<file path="src/rtl/counter_read_arbiter.sv">
// Two-master read arbiter in front of a shared counter peripheral.
// One transaction is outstanding at a time. A requester is accepted in IDLE
// (its waitrequest drops combinationally in that cycle), then the slave read
// is issued in ISSUE, the fixed slave latency is counted out in WAIT, and the
// captured data is returned to the winner with a one-cycle valid in RESP.
// When both masters request together, round-robin on a 1-bit last grant.
//
// Ports:
//   clk, reset                      clock, synchronous active-high reset
//   m0_address/m0_read              master 0 read request (held until accepted)
//   m0_waitrequest                  master 0 stall, low only in its accept cycle
//   m0_readdata/m0_readdatavalid    master 0 registered data and valid pulse
//   m1_*                            same set for master 1
//   s_address/s_read                read address and strobe to the peripheral
//   s_readdata                      peripheral read data
module counter_read_arbiter #(
    parameter int unsigned ADDR_W       = 4,
    parameter int unsigned DATA_W       = 32,
    parameter int unsigned READ_LATENCY = 1
) (
    input  logic              clk,
    input  logic              reset,

    input  logic [ADDR_W-1:0] m0_address,
    input  logic              m0_read,
    output logic              m0_waitrequest,
    output logic [DATA_W-1:0] m0_readdata,
    output logic              m0_readdatavalid,

    input  logic [ADDR_W-1:0] m1_address,
    input  logic              m1_read,
    output logic              m1_waitrequest,
    output logic [DATA_W-1:0] m1_readdata,
    output logic              m1_readdatavalid,

    output logic [ADDR_W-1:0] s_address,
    output logic              s_read,
    input  logic [DATA_W-1:0] s_readdata
);

    // Counter holds READ_LATENCY-1, at most 6.
    localparam int unsigned CNT_W = 3;

    typedef enum logic [1:0] {
        ST_IDLE  = 2'd0,
        ST_ISSUE = 2'd1,
        ST_WAIT  = 2'd2,
        ST_RESP  = 2'd3
    } state_e;

    state_e            state_q, state_d;
    logic [CNT_W-1:0]  cnt_q, cnt_d;
    logic [ADDR_W-1:0] addr_q, addr_d;
    logic              id_q, id_d;
    logic              last_grant_q, last_grant_d;
    logic [DATA_W-1:0] rdata0_q, rdata0_d;
    logic [DATA_W-1:0] rdata1_q, rdata1_d;
    logic              win_c;
    logic              grant0_c, grant1_c;

    // State register and datapath registers.
    always_ff @(posedge clk) begin
        if (reset) begin
            state_q      <= ST_IDLE;
            cnt_q        <= '0;
            addr_q       <= '0;
            id_q         <= 1'b0;
            last_grant_q <= 1'b1;
            rdata0_q     <= '0;
            rdata1_q     <= '0;
        end else begin
            state_q      <= state_d;
            cnt_q        <= cnt_d;
            addr_q       <= addr_d;
            id_q         <= id_d;
            last_grant_q <= last_grant_d;
            rdata0_q     <= rdata0_d;
            rdata1_q     <= rdata1_d;
        end
    end

    // Next-state, arbitration and capture logic.
    always_comb begin
        state_d      = state_q;
        cnt_d        = cnt_q;
        addr_d       = addr_q;
        id_d         = id_q;
        last_grant_d = last_grant_q;
        rdata0_d     = rdata0_q;
        rdata1_d     = rdata1_q;
        win_c        = 1'b0;
        grant0_c     = 1'b0;
        grant1_c     = 1'b0;

        case (state_q)
            ST_IDLE: begin
                if (m0_read || m1_read) begin
                    // Tie goes to the master not granted last.
                    win_c    = (m0_read && m1_read) ? ~last_grant_q : m1_read;
                    grant0_c = ~win_c;
                    grant1_c = win_c;
                    id_d     = win_c;
                    addr_d   = win_c ? m1_address : m0_address;
                    state_d  = ST_ISSUE;
                end
            end
            ST_ISSUE: begin
                cnt_d   = CNT_W'(READ_LATENCY - 1);
                state_d = ST_WAIT;
            end
            ST_WAIT: begin
                if (cnt_q == '0) begin
                    if (id_q) rdata1_d = s_readdata;
                    else      rdata0_d = s_readdata;
                    state_d = ST_RESP;
                end else begin
                    cnt_d = cnt_q - CNT_W'(1);
                end
            end
            ST_RESP: begin
                last_grant_d = id_q;
                state_d      = ST_IDLE;
            end
            default: state_d = ST_IDLE;
        endcase
    end

    // Handshake outputs are forced inactive while reset is asserted.
    assign m0_waitrequest   = ~(grant0_c & ~reset);
    assign m1_waitrequest   = ~(grant1_c & ~reset);
    assign s_read           = (state_q == ST_ISSUE) & ~reset;
    assign s_address        = addr_q;
    assign m0_readdatavalid = (state_q == ST_RESP) & ~id_q & ~reset;
    assign m1_readdatavalid = (state_q == ST_RESP) &  id_q & ~reset;
    assign m0_readdata      = rdata0_q;
    assign m1_readdata      = rdata1_q;

endmodule

</file>
<file path="config.mk">
export PLATFORM = asap7
export DESIGN_NAME = counter_read_arbiter
export DESIGN_NICKNAME = d
export VERILOG_FILES = /design/src/rtl/counter_read_arbiter.sv
export SDC_FILE = /design/constraint.sdc
export NUM_CORES = 1
export LEC_CHECK = 0
export ABC_AREA = 1
export BUFFER_PORTS_ARGS = -buffer_cell BUFx2_ASAP7_75t_R
export CORE_MARGIN = 1
export CORE_UTILIZATION = 35
export CORNER = TC
export CTS_CLUSTER_SIZE = 30
export DETAILED_ROUTE_END_ITERATION = 8
export GPL_ROUTABILITY_DRIVEN = 1
export REMOVE_ABC_BUFFERS = 1
export SLEW_MARGIN = 15
export SYNTH_ARGS = -nofsm -noshare
export SYNTH_HDL_FRONTEND = slang
export SYNTH_SLANG_ARGS = --single-unit
</file>
<file path="constraint.sdc">
# times in ps, capacitances in fF
create_clock -name clk -period 307 [get_ports clk]
set_input_delay 46.05 -clock clk [delete_from_list [all_inputs] [get_ports clk]]
set_output_delay 46.05 -clock clk [all_outputs]
set_load 0.5 [all_outputs]
</file>
After elaboration in Yosys (flattened, before gate mapping)
Index checks and enable logic that the tools add are counted.
- eq/ne operators: 6
- reductions and logical operators: 10
- bitwise logic cells: 13
- mux-type cells: 11
- $add $sub $neg: 1
- operators with widths (cell ; count):
    case mux 2 bit (4 select lines) ; 1
    AND 1 bit ; 7
    != test 2 bit, second input constant ; 3
    inverter 1 bit ; 6
    case mux 3 bit (2 select lines) ; 1
    AND reduction 2 bit ; 3
    AND reduction 3 bit ; 2
    two-way mux 1 bit ; 5
    equality test 2 bit, second input constant ; 2
    two-way mux 2 bit ; 2
    two-way mux 4 bit ; 1
    logical NOT 3 bit ; 1
    two-way mux 3 bit ; 1
    subtractor 3 x 1 -> 3 bit, second input constant ; 1
    equality test 2 x 1 -> 1 bit, second input constant ; 1
    logical NOT 2 bit ; 1
    nonzero test 2 bit ; 1
    logical AND 1 bit ; 1
    logical OR 1 bit ; 1
- word-level logic and storage cells: 48
- bits in registers: 75
- input port bits: 44
- output and inout bits: 73

Longest topological paths before layout
Gate-level depths: netlist (run 1).
- depth in word-level cells: 7
- gate-level depth with buffers: 8
- gate-level depth less buffers: 6

Worst setup path after synthesis (run 1)
OpenSTA, ideal clock, no wires.
- path type: register -> register
- start: register cnt_q[0]
- end: register rdata1_q[27], in the netlist m1_readdata[27]
- setup time: 21.6 ps
- stages on the path, launching flop included: 7
- required time: 285.4 ps
- setup slack: 78.3 ps
- buffers on the path: 1
- arrival: 207.1 ps
- period minus slack after synthesis: 228.7 ps
- cell sequence: DFFHQNx1 -> NAND2x1 -> NOR2x1 -> NAND2x2 -> BUFx6f -> OAI21x1 -> AOI21x1
- cells in the longest elaborated chain, start to end: 2
- ends and longest elaborated chain (item ; line ; source):
    start, declared ; 52 ; logic [CNT_W-1:0] cnt_q, cnt_d;
    start signal, assigned ; 73 ; cnt_q <= cnt_d;
    logical NOT 3 bit ; 112 ; if (cnt_q == '0) begin
    AND reduction 3 bit (no line) ; -- ;
    end signal, assigned ; 78 ; rdata1_q <= rdata1_d;
    end, declared ; 57 ; logic [DATA_W-1:0] rdata1_q, rdata1_d;
Every way passes these cells.
A chain may end at the register's enable or synchronous reset.

Final worst setup path (run 1)
- start: register state_q[0]
- end: output m0_waitrequest
- cells in the longest elaborated chain, start to end: 4
- ends and longest elaborated chain (item ; line ; source):
    start, declared ; 51 ; state_e state_q, state_d;
    start signal, assigned ; 72 ; state_q <= state_d;
    logical NOT 2 bit ; 95 ; case (state_q)
    two-way mux 1 bit ; 95 ;
    AND 1 bit ; 129 ; assign m0_waitrequest = ~(grant0_c & ~reset);
    inverter 1 bit ; 129 ;
    end, declared ; 26 ; output logic m0_waitrequest,
Every way passes these cells.

==> summary.md, run 1 <==
| Metric | Value |
|---|---|
| Core area | 171 um^2 |
| Yosys warns | 1 |
| WL/cell | 1.82 um |
| Clk slew on worst S/H paths | 25 ps |
| Post-Syn Instances | 448 |
| Final Critical Period | 282 ps |
| Hold WS | 9.61 ps |
| GR Overflow Total | 0 |
| DRC violations left | 0 |
| Post-DP HPWL | 851 um |
| Design Area, Final | 71.7 um^2 |
| Actual slew at the worst max-slew pin | 225 ps |
| Max Clock Skew | 3.65 ps |
| Resized Gates After CTS | 0 |
| Drt first pass iters | 3 |
| RePlAce Congestion | 0.527 |
| CTS tree | built |
| Synth top area share | 0.356 |
| Overall Global Routing Usage | 0.0645 |
| CP Capture Type | output pin |
| Area Growth Syn to Fin | 16.7% |
| HP Class | in2reg |
| Row Count | 48 |
| Combinational share of power | 0.210 |
| Unique cell type count in the Yosys netlist | 26 |
| Synth area leader | DFFHQNx1 |
| 1st-iter DRT viols | 69 |
| Vias in the first global route | 3999 |
| Clk root buf | BUFx4 |
| Ranking of synthesized cells by area | DFFHQNx1 36%, NAND3x1 17%, AOI21x1 14%, OAI21x1 13%, INVx1 6.0% |
| Vias per cell | 6.20 |
| Die height | 15.2 um |
| Vias after detailed routing | 4038 |
| RSZ-0062 raised after global routing | false |
| Power Internal | 0.461 mW |
| Required time of the critical path | 261 ps |
| Status | complete, no violations |
| CTS sink cnt | 75 |
| Fmax | 3550 MHz |
| Critical path arrival | 236 ps |
| Clock network power share | 0.323 |
| Die W | 15.2 um |
| Fin. max-slew vios | 0 |
| Switching pwr | 0.202 mW |
| Initial Util | 0.360 |
| Setup TNS | 0 ps |
| Total Power | 0.663 mW |
| Share of power burned in registers | 0.467 |
| Power Dens Cells | 9250 mW/mm^2 |
| Final setup vio count | 0 |
| Max Cap Viol | 0 |
| Fin. Hold Viols | 0 |
| CTS Buf Count | 9 |
| First-pass GRT wire length | 1.90 mm |
| Share of cells above drive strength 1 | 0.285 |
| Die area | 232 um^2 |
| CTS max path bufs | 2 |
| Synth Register Bits | 75 |
| Ant diodes | 0 |
| Worst-Skew Late Latency | 63 ps |
| Syn Area/Cell | 0.137 um^2 |
| Crit Path Max Fanout | 6 |
| Antenna-violating nets left | 0 |
| I/O pins | 117 |
| Rel. slew slack | 0.296 |
| H-Tree Depth | 3 |
| M3 WL | 513 um |
| DP Area | 69.5 um^2 |
| Critical path class | reg2out |
| M4 Wirelength | 124 um |
| Maximum vdd drop | 3.26 mV |
| Critical Path Source Type | register |
| Final WL | 1.18 mm |
| LEAKAGE | 63.0 nW |
| Switch share | 0.305 |
| IO buf count | 116 |
| Period utilisation layout | 0.918 |
| Final Net Count | 594 |
| Register area share after synthesis | 0.356 |
| WL M2 | 480 um |
| Mapped Area | 61.4 um^2 |
| Largest net degree at the start of global routing | 66 |
## layer usage
| metal | global-route usage | vias up | part of all wire |
|---|---|---|---|
| M1 | - | 1650 | - |
| M2 | 0.139 | 2114 | 0.41 |
| M3 | 0.115 | 210 | 0.43 |
| M4 | 0.0338 | 64 | 0.10 |
| M5 | 0.0309 | 0 | 0.054 |
| M6 | 0 | 0 | 0 |
| M7 | 0 | - | 0 |
## flip-flops by register name, indices dropped and copies added (netlist names)
name / cells
cnt_q: 3
id_q: 1
last_grant_q: 1
m0_readdata: 32
m1_readdata: 32
s_address: 4
state_q: 2
## Yosys cell counts (all sizes together)
| cell | number |
|---|---|
| NAND2 | 10 |
| AO21 | 2 |
| AND2 | 1 |
| XOR2 | 1 |
| BUF | 38 |
| AND4 | 1 |
| OR3 | 5 |
| AOI21 | 74 |
| DFFHQN | 75 |
| NAND3 | 65 |
| OA211 | 1 |
| INV | 88 |
| OA21 | 1 |
| OA22 | 1 |
| OAI21 | 71 |
| AND3 | 1 |
| NOR2 | 13 |
## logic make-up after synthesis
| kind of cell | synth area share |
|---|---|
| xor+xnor | 0.00261 |
| compound gates | 0.284 |
| buf+inv | 0.140 |
| simple gates | 0.217 |
| flops | 0.356 |
## cell type report
type / count / area [um^2]
clock buffers: 14 / 1.82
fillers: 854 / 99.1
inverters: 88 / 3.95
multi-input cells: 247 / 30.9
clock inverters: 2 / 0.146
well taps: 96 / 2.80
repair buffers: 129 / 10.1
flip-flops and latches: 75 / 21.9
## power by group through the flow
stage / clock [mW] / combinational [mW] / sequential, mW
after floorplan: 0 / 0.0774 / 0.331
after global placement: 0 / 0.137 / 0.323
after detailed placement: 0 / 0.138 / 0.323
after CTS: 0.219 / 0.140 / 0.310
after global routing: 0.229 / 0.147 / 0.310
final: 0.214 / 0.139 / 0.310
## what timing repair did
item / in CTS / in global routing
endpoints found under the setup margin: 1 / 1
cloned: 0 / 0
endpoints found under the hold margin: 1 / 0
setup buffers: 1 / 1
hold buffers: 1 / 0
## worst max-delay path: stages, from the launching register on
cell and delay [ps]:
DFFHQNx1 57, AND2x2 29, OAI21x1 29, OR3x1 36, BUFx2 19
## metrics by stage
stage / cells / worst slack [ps] / utilization
3_3_place_gp: 632 / 55.4 / 0.407
6_report: 651 / 25.1 / 0.420
2_1_floorplan: 410 / -512 / -
3_5_place_dp: 632 / 48.8 / 0.407
5_1_grt: 651 / 13.4 / 0.420
4_1_cts: 650 / 1.31 / 0.419
## layout by cell type (no fill, tap or decap), types with 4 or more instances in the layout
| cell type | n |
|---|---|
| BUFx2 | 116 |
| INVx1 | 84 |
| AOI21x1 | 74 |
| DFFHQNx1 | 74 |
| OAI21x1 | 71 |
| NAND3x1 | 65 |
| NOR2x1 | 11 |
| NAND2x1 | 9 |
| BUFx4 | 9 |
| BUFx3 | 6 |
| OR3x1 | 5 |
| INVx3 | 5 |
| BUFx6f | 5 |
| BUFx4f | 4 |
## worst paths after layout
path	startpoint	depth (start not counted)	to	slack, ps
max	state_q[0]$_SDFFE_PP0P_	4	m0_waitrequest	25
min	s_readdata[12]	3	m1_readdata[12]$_SDFFE_PP0P_	10
max reg2reg	id_q$_SDFFE_PP0P_	3	m0_readdata[9]$_SDFFE_PP0P_	38
min reg2reg	m1_readdata[30]$_SDFFE_PP0P_	3	m1_readdata[30]$_SDFFE_PP0P_	63
Note: power is estimated with default switching activity, not from simulation.
==> run 2, diff against run 1 <==
Settings changed: CORE_UTILIZATION 35 to 40.
==> run 2 against run 1 <==
Critical path depth is the same. Setup slack lost 2.0 ps. Fmax shrank 0.71%. Flip-flop and latch count is the same. Utilization grew 5.8 points. Largest power group unchanged. First-iteration DRC count grew 65%.
==> summary.md, run 2 (same netlist as run 1, synthesis figures left out) <==
| Metric | Value |
|---|---|
| Status | complete, no violations |
| Maximum vdd drop | 2.39 mV (-27%) |
| Worst Hold Path Cells | 3 (unchanged) |
| M3 GRT Util | 0.129 (+0.0147) |
| H-Tree Depth | 3 (unchanged) |
| Share of cells above drive strength 1 | 0.287 (+0.00257) |
| Die height | 14.4 um (-5.6%) |
| CTS Buf Count | 9 (unchanged) |
| Core area | 150 um^2 (-12%) |
| Reg2Reg Depth | 6 (+3) |
| First-pass GRT wire length | 1.93 mm (+1.4%) |
| Final setup vio count | 0 (unchanged) |
| Area Growth Syn to Fin | 16.3% |
| Overall Global Routing Usage | 0.0724 (+0.00785) |
| Clk slew on worst S/H paths | 24 ps (about the same) |
| FF-to-FF setup slack | 47 ps (+9 ps) |
| Die W | 14.4 um (-5.6%) |
| LEAKAGE | 62.8 nW (-0.27%) |
| Clock network power share | 0.308 (-0.015) |
| CP cell instances | AND2x2 -> OAI21x1 -> OR3x1 -> BUFx2 |
| DP Area | 69.4 um^2 (about the same) |
| I/O pins | 117 (unchanged) |
| CP peak stage delay | 57 ps (about the same) |
| Most common cell after layout, fill and taps aside | BUFx2 |
| Rel. slew slack | 0.369 (+0.0727) |
| RePlAce Congestion | 0.538 (+2.1%) |
| Launching point of the worst reg2reg path | cnt_q[0]$_SDFFE_PP0P_ |
| Power Internal | 0.451 mW (-2.1%) |
| HP Class | in2reg |
| Period utilisation layout | 0.925 (+0.00657) |
| Worst Hold End | m1_readdata[9]$_SDFFE_PP0P_ |
| Switching pwr | 0.199 mW (-1.6%) |
| Vias after detailed routing | 4109 (+1.8%) |
| Design Area, Final | 71.4 um^2 (-0.35%) |
| Crit Path Max Fanout | 6 (unchanged) |
| IO buf count | 116 (unchanged) |
| Post-DP HPWL | 840 um (-1.3%) |
| Antenna-violating nets left | 0 (unchanged) |
| Final WL | 1.18 mm (about the same) |
| Worst-Skew Late Latency | 64 ps (about the same) |
| CP Capture Type | output pin |
| Clk root buf | BUFx4 |
| Die area | 207 um^2 (-11%) |
| 1st-iter DRT viols | 114 (+65%) |
| Switch share | 0.306 (+0.00112) |
| Max Clock Skew | 4.51 ps (+0.863 ps) |
| Largest net degree at the start of global routing | 66 (unchanged) |
| Initial Util | 0.411 (+0.0509) |
| Drt first pass iters | 2 (-1) |
| Fin. Hold Viols | 0 (unchanged) |
| RSZ-0062 raised after global routing | false |
| CTS max path bufs | 2 (unchanged) |
| Row Count | 45 (-6.3%) |
| Ant diodes | 0 (unchanged) |
| Total Power | 0.650 mW (-2.0%) |
| Resized Gates After CTS | 0 (unchanged) |
| M2 Use GR | 0.164 (+0.0242) |
| GR peak layer | M2 |
| Critical path class | reg2out |
| Final Net Count | 596 (+0.34%) |
| Fin. max-slew vios | 0 (unchanged) |
| Required time of the critical path | 261 ps (about the same) |
| Filler cells | 775 (-9.3%) |
| CTS sink cnt | 75 (unchanged) |
| Combinational share of power | 0.215 (+0.005) |
| Fmax | 3520 MHz (-0.71%) |
| Power Dens Cells | 9100 mW/mm^2 (-1.6%) |
| M4 usage | 0.0337 (-0.000112) |
| WL/cell | 1.83 um (+0.70%) |
| CTS tree | built |
| Hold_sp | s_readdata[9] |
| Max Cap Viol | 0 (unchanged) |
| Final Critical Period | 284 ps (+2.02 ps) |
| Critical Path Source Type | register |
| Vias in the first global route | 3993 (-0.15%) |
| GR Overflow Total | 0 (unchanged) |
| Slowest library cell on the worst path | DFFHQNx1 |
| Reg2reg end | m1_readdata[15]$_SDFFE_PP0P_ |
| Actual slew at the worst max-slew pin | 202 ps (-23.3 ps) |
| Vias per cell | 6.35 (+2.4%) |
| Critical path arrival | 238 ps (+2 ps) |
| Share of power burned in registers | 0.476 (+0.009) |
| DRC violations left | 0 (unchanged) |
| Commonest cells after routing, fill and taps aside | 119 x BUFx2, 84 x INVx1, 74 x AOI21x1, 74 x DFFHQNx1, 71 x OAI21x1 |
run 2: final cells by class:
type / instances / area, um^2 / area share
clock buffers: 16 / 1.78 / 0.0249
inverters: 88 / 3.95 / 0.0553
repair buffers: 131 / 10.2 / 0.143
multi-input cells: 247 / 30.9 / 0.433
flip-flops and latches: 75 / 21.9 / 0.307
well taps: 90 / 2.62 / 0.0367
run 2: through the flow:
stage,worst slack [ps],util,TNS [ps],hold slack (ps),instances
detailed placement,55.5,0.464,0,63.3,628
finish,23.0,0.477,0,11.3,647
CTS,10.7,0.477,0,8.51,647
global route,11.4,0.477,0,6.23,647
floorplan,-512,-,-33376,40.8,410
global placement,61.5,0.464,0,62.8,628
run 2: worst max-delay path by stage:
| stage | from | endpoint | slack (ps) | cells after the start |
|---|---|---|---|---|
| final | state_q[0]$_SDFFE_PP0P_ | m0_waitrequest | 23 | 4 |
| after global placement | cnt_q[0]$_SDFFE_PP0P_ | m0_readdata[18]$_SDFFE_PP0P_ | 62 | 6 |
| after CTS | id_q$_SDFFE_PP0P_ | m1_readdatavalid | 11 | 3 |
| after detailed placement | cnt_q[0]$_SDFFE_PP0P_ | m1_readdata[15]$_SDFFE_PP0P_ | 56 | 6 |
| after floorplan | id_q$_SDFFE_PP0P_ | m1_readdata[0]$_SDFFE_PP0P_ | -512 | 3 |
| after global routing | id_q$_SDFFE_PP0P_ | m1_readdatavalid | 11 | 3 |
run 2: metal layers:
metal / vias to the layer above / routed length [um]
M6: 0 / 0
M4: 62 / 117
M2: 2189 / 497
M3: 204 / 520
M7: - / 0
M5: 0 / 48
M1: 1654 / -
run 2: timing repair:
item                                    CTS  global route
hold buffers                              1             0
hold endpoints to repair                  1             0
endpoints found under the setup margin    1             0
setup buffers                             2             0
run 2: power groups by stage:
stage / logic [mW] / registers [mW] / clock network [mW]
after floorplan: 0.0774 / 0.331 / 0
after global placement: 0.138 / 0.323 / 0
after detailed placement: 0.139 / 0.323 / 0
after CTS: 0.142 / 0.310 / 0.204
after global routing: 0.148 / 0.310 / 0.214
final: 0.140 / 0.310 / 0.200
run 2: critical path, delay by kind of cell (launching register included):
kind	cells	cell delay [ps]
AND/OR/NAND/NOR	2	66
flip-flops	1	57
AO/OA/AOI/OAI	1	31
buffers and inverters	1	20
==> run 3, diff against run 2 <==
Settings changed: CORE_ASPECT_RATIO set to 0.9.
==> run 3 against run 2 <==
Worst hold slack worse by 7.4 ps. Global-route usage is 0.086 points higher. Total power is 0.53% higher. Sequential share of layout area is 0.052 points higher. Utilization is 0.52 points lower. Non-clock buffer count is 1 lower. Routed wire length is 0.84% higher. Largest power group unchanged. Die area hardly changed.
==> summary.md, run 3 (same netlist as run 1, synthesis figures left out) <==
| Metric | Value |
|---|---|
| DRC violations left | 0 (unchanged) |
| Actual slew at the worst max-slew pin | 227 ps (+24.8 ps) |
| Required time of the critical path | 261 ps (about the same) |
| Reg2reg end | m0_readdata[12]$_SDFFE_PP0P_ |
| Maximum vdd drop | 3.80 mV (+59%) |
| Overall Global Routing Usage | 0.0732 (+0.000859) |
| M4 Wirelength | 124 um (+6.0%) |
| Worst-Skew Late Latency | 64 ps (about the same) |
| Critical path arrival | 237 ps (about the same) |
| Core area | 151 um^2 (+1.0%) |
| Die height | 13.8 um (-4.4%) |
| CTS Buf Count | 9 (unchanged) |
| Vias in the first global route | 3920 (-1.8%) |
| Launching point of the worst reg2reg path | id_q$_SDFFE_PP0P_ |
| Share of cells above drive strength 1 | 0.285 (-0.00205) |
| First-pass GRT wire length | 1.95 mm (+1.0%) |
| Clk root buf | BUFx4 |
| Die area | 207 um^2 (about the same) |
| Critical Path Source Type | register |
| Fin. max-slew vios | 0 (unchanged) |
| Ant diodes | 0 (unchanged) |
| Clk slew on worst S/H paths | 22 ps (-3 ps) |
| Fin. Hold Viols | 0 (unchanged) |
| Die W | 15.1 um (+4.7%) |
| RePlAce Congestion | 0.533 (-0.97%) |
| CTS tree | built |
| Final setup vio count | 0 (unchanged) |
| Drt first pass iters | 6 (+4) |
| Most common cell after layout, fill and taps aside | BUFx2 |
| WL/cell | 1.87 um (+1.9%) |
| Hold_sp | reset |
| Commonest cells after routing, fill and taps aside | 115 x BUFx2, 84 x INVx1, 74 x AOI21x1 |
| Post-DP HPWL | 852 um (+1.4%) |
| Final WL | 1.19 mm (+0.84%) |
| WL M2 | 510 um (+2.6%) |
| Setup WS pre-CTS | 47.6 ps (-7.86 ps) |
| FF-to-FF setup slack | 40 ps (-7 ps) |
| Vias per cell | 6.35 (about the same) |
| I/O pins | 117 (unchanged) |
| CTS sink cnt | 75 (unchanged) |
| IO buf count | 116 (unchanged) |
| Max Cap Viol | 0 (unchanged) |
| GR Overflow Total | 0 (unchanged) |
| Worst setup margin | 23.5 ps (+0.491 ps) |
| Reg2Reg Depth | 3 (-3) |
| Initial Util | 0.406 (-0.00408) |
| LEAKAGE | 63.1 nW (+0.57%) |
| Rel. slew slack | 0.291 (-0.0775) |
| M3 WL | 523 um (+0.58%) |
| Max Clock Skew | 4.02 ps (-0.490 ps) |
| Vias after detailed routing | 4062 (-1.1%) |
| Power Dens Cells | 9160 mW/mm^2 (+0.63%) |
| Area Growth Syn to Fin | 16.2% |
| CTS max path bufs | 2 (unchanged) |
| Critical path class | reg2out |
| Worst Hold Path Cells | 2 (-1) |
| CP Capture Type | output pin |
| 1st-iter DRT viols | 67 (-41%) |
| RSZ-0062 raised after global routing | false |
| Status | complete, no violations |
| Final Net Count | 595 (-0.17%) |
| Final Critical Period | 283 ps (-0.491 ps) |
| Crit Path Max Fanout | 6 (unchanged) |
| Largest net degree at the start of global routing | 66 (unchanged) |
| Final core occ | 0.472 (-0.00523) |
| Period utilisation layout | 0.923 (-0.00160) |
| H-Tree Depth | 3 (unchanged) |
| Worst Hold End | m0_readdata[21]$_SDFFE_PP0P_ |
| Antenna-violating nets left | 0 (unchanged) |
| Row Count | 43 (-4.4%) |
| Fmax | 3530 MHz (+0.17%) |
| HP Class | in2reg |
## run 3: changes by cell type in the layout (fill, tap and decap cells not counted)
cell / previous run / this run
BUFx2: 119 / 115
BUFx6f: 4 / 6
DFFHQNx1: 74 / 73
BUFx10: 4 / 5
DFFHQNx2: 0 / 1
BUFx3: 9 / 7
## run 3: where the power goes
| part | switching [mW] | internal, mW | leakage [nW] |
|---|---|---|---|
| clock | 0.0976 | 0.105 | 2.27 |
| sequential | 0.00460 | 0.306 | 16.7 |
| combinational | 0.0955 | 0.0443 | 44.2 |
| total | 0.198 | 0.456 | 63.1 |
## run 3: worst max-delay path by stage
stage                             from  cells past startpoint                           end  slack (ps)
2_1_floorplan        id_q$_SDFFE_PP0P_                      3   m1_readdata[0]$_SDFFE_PP0P_        -512
3_3_place_gp     cnt_q[0]$_SDFFE_PP0P_                      6  m1_readdata[19]$_SDFFE_PP0P_          51
3_5_place_dp     cnt_q[0]$_SDFFE_PP0P_                      6  m1_readdata[16]$_SDFFE_PP0P_          48
4_1_cts              id_q$_SDFFE_PP0P_                      3              m1_readdatavalid           1
5_1_grt        state_q[1]$_SDFFE_PP0P_                      4                m1_waitrequest          11
6_report       state_q[0]$_SDFFE_PP0P_                      4                m1_waitrequest          24
## run 3: metrics by stage
stage	setup TNS, ps	instance area (um^2)	std cells	hold WS, ps	power [mW]
6_report	0	71.4	640	3.95	0.654
5_1_grt	0	71.4	640	1.09	0.677
4_1_cts	0	71.3	640	0.728	0.660
3_5_place_dp	0	69.4	625	63.2	0.463
3_3_place_gp	0	69.4	625	62.8	0.463
2_1_floorplan	-33376	56.7	410	40.8	0.409
## run 3: layout make-up
cell class | instances | area (um^2)
Clock buffer | 14 | 1.76
Multi-Input combinational cell | 247 | 30.9
Tap cell | 86 | 2.51
Inverter | 88 | 3.95
Timing Repair Buffer | 130 | 10.3
Fill cell | 789 | 79.7
Sequential cell | 75 | 21.9
## run 3: repair_timing
item | in CTS | in global routing
setup buffers | 1 | 0
hold endpoints to repair | 0 | 0
endpoints found under the setup margin | 2 | 1
gates resized for setup | 2 | 1
hold buffers | 0 | 0
## run 3: metal layers
metal / up-vias / track usage / part of all wire
M4: 52 / 0.0422 / 0.10
M3: 216 / 0.129 / 0.44
M6: 0 / 0 / 0
M2: 2144 / 0.170 / 0.43
M5: 0 / 0.0199 / 0.029
M7: - / 0 / 0
M1: 1650 / - / -
## run 3: worst max-delay path: stages (launching register included)
cell and delay [ps]:
DFFHQNx2 73, AND2x2 34, INVx1 10, OR3x1 35
BUFx2 23
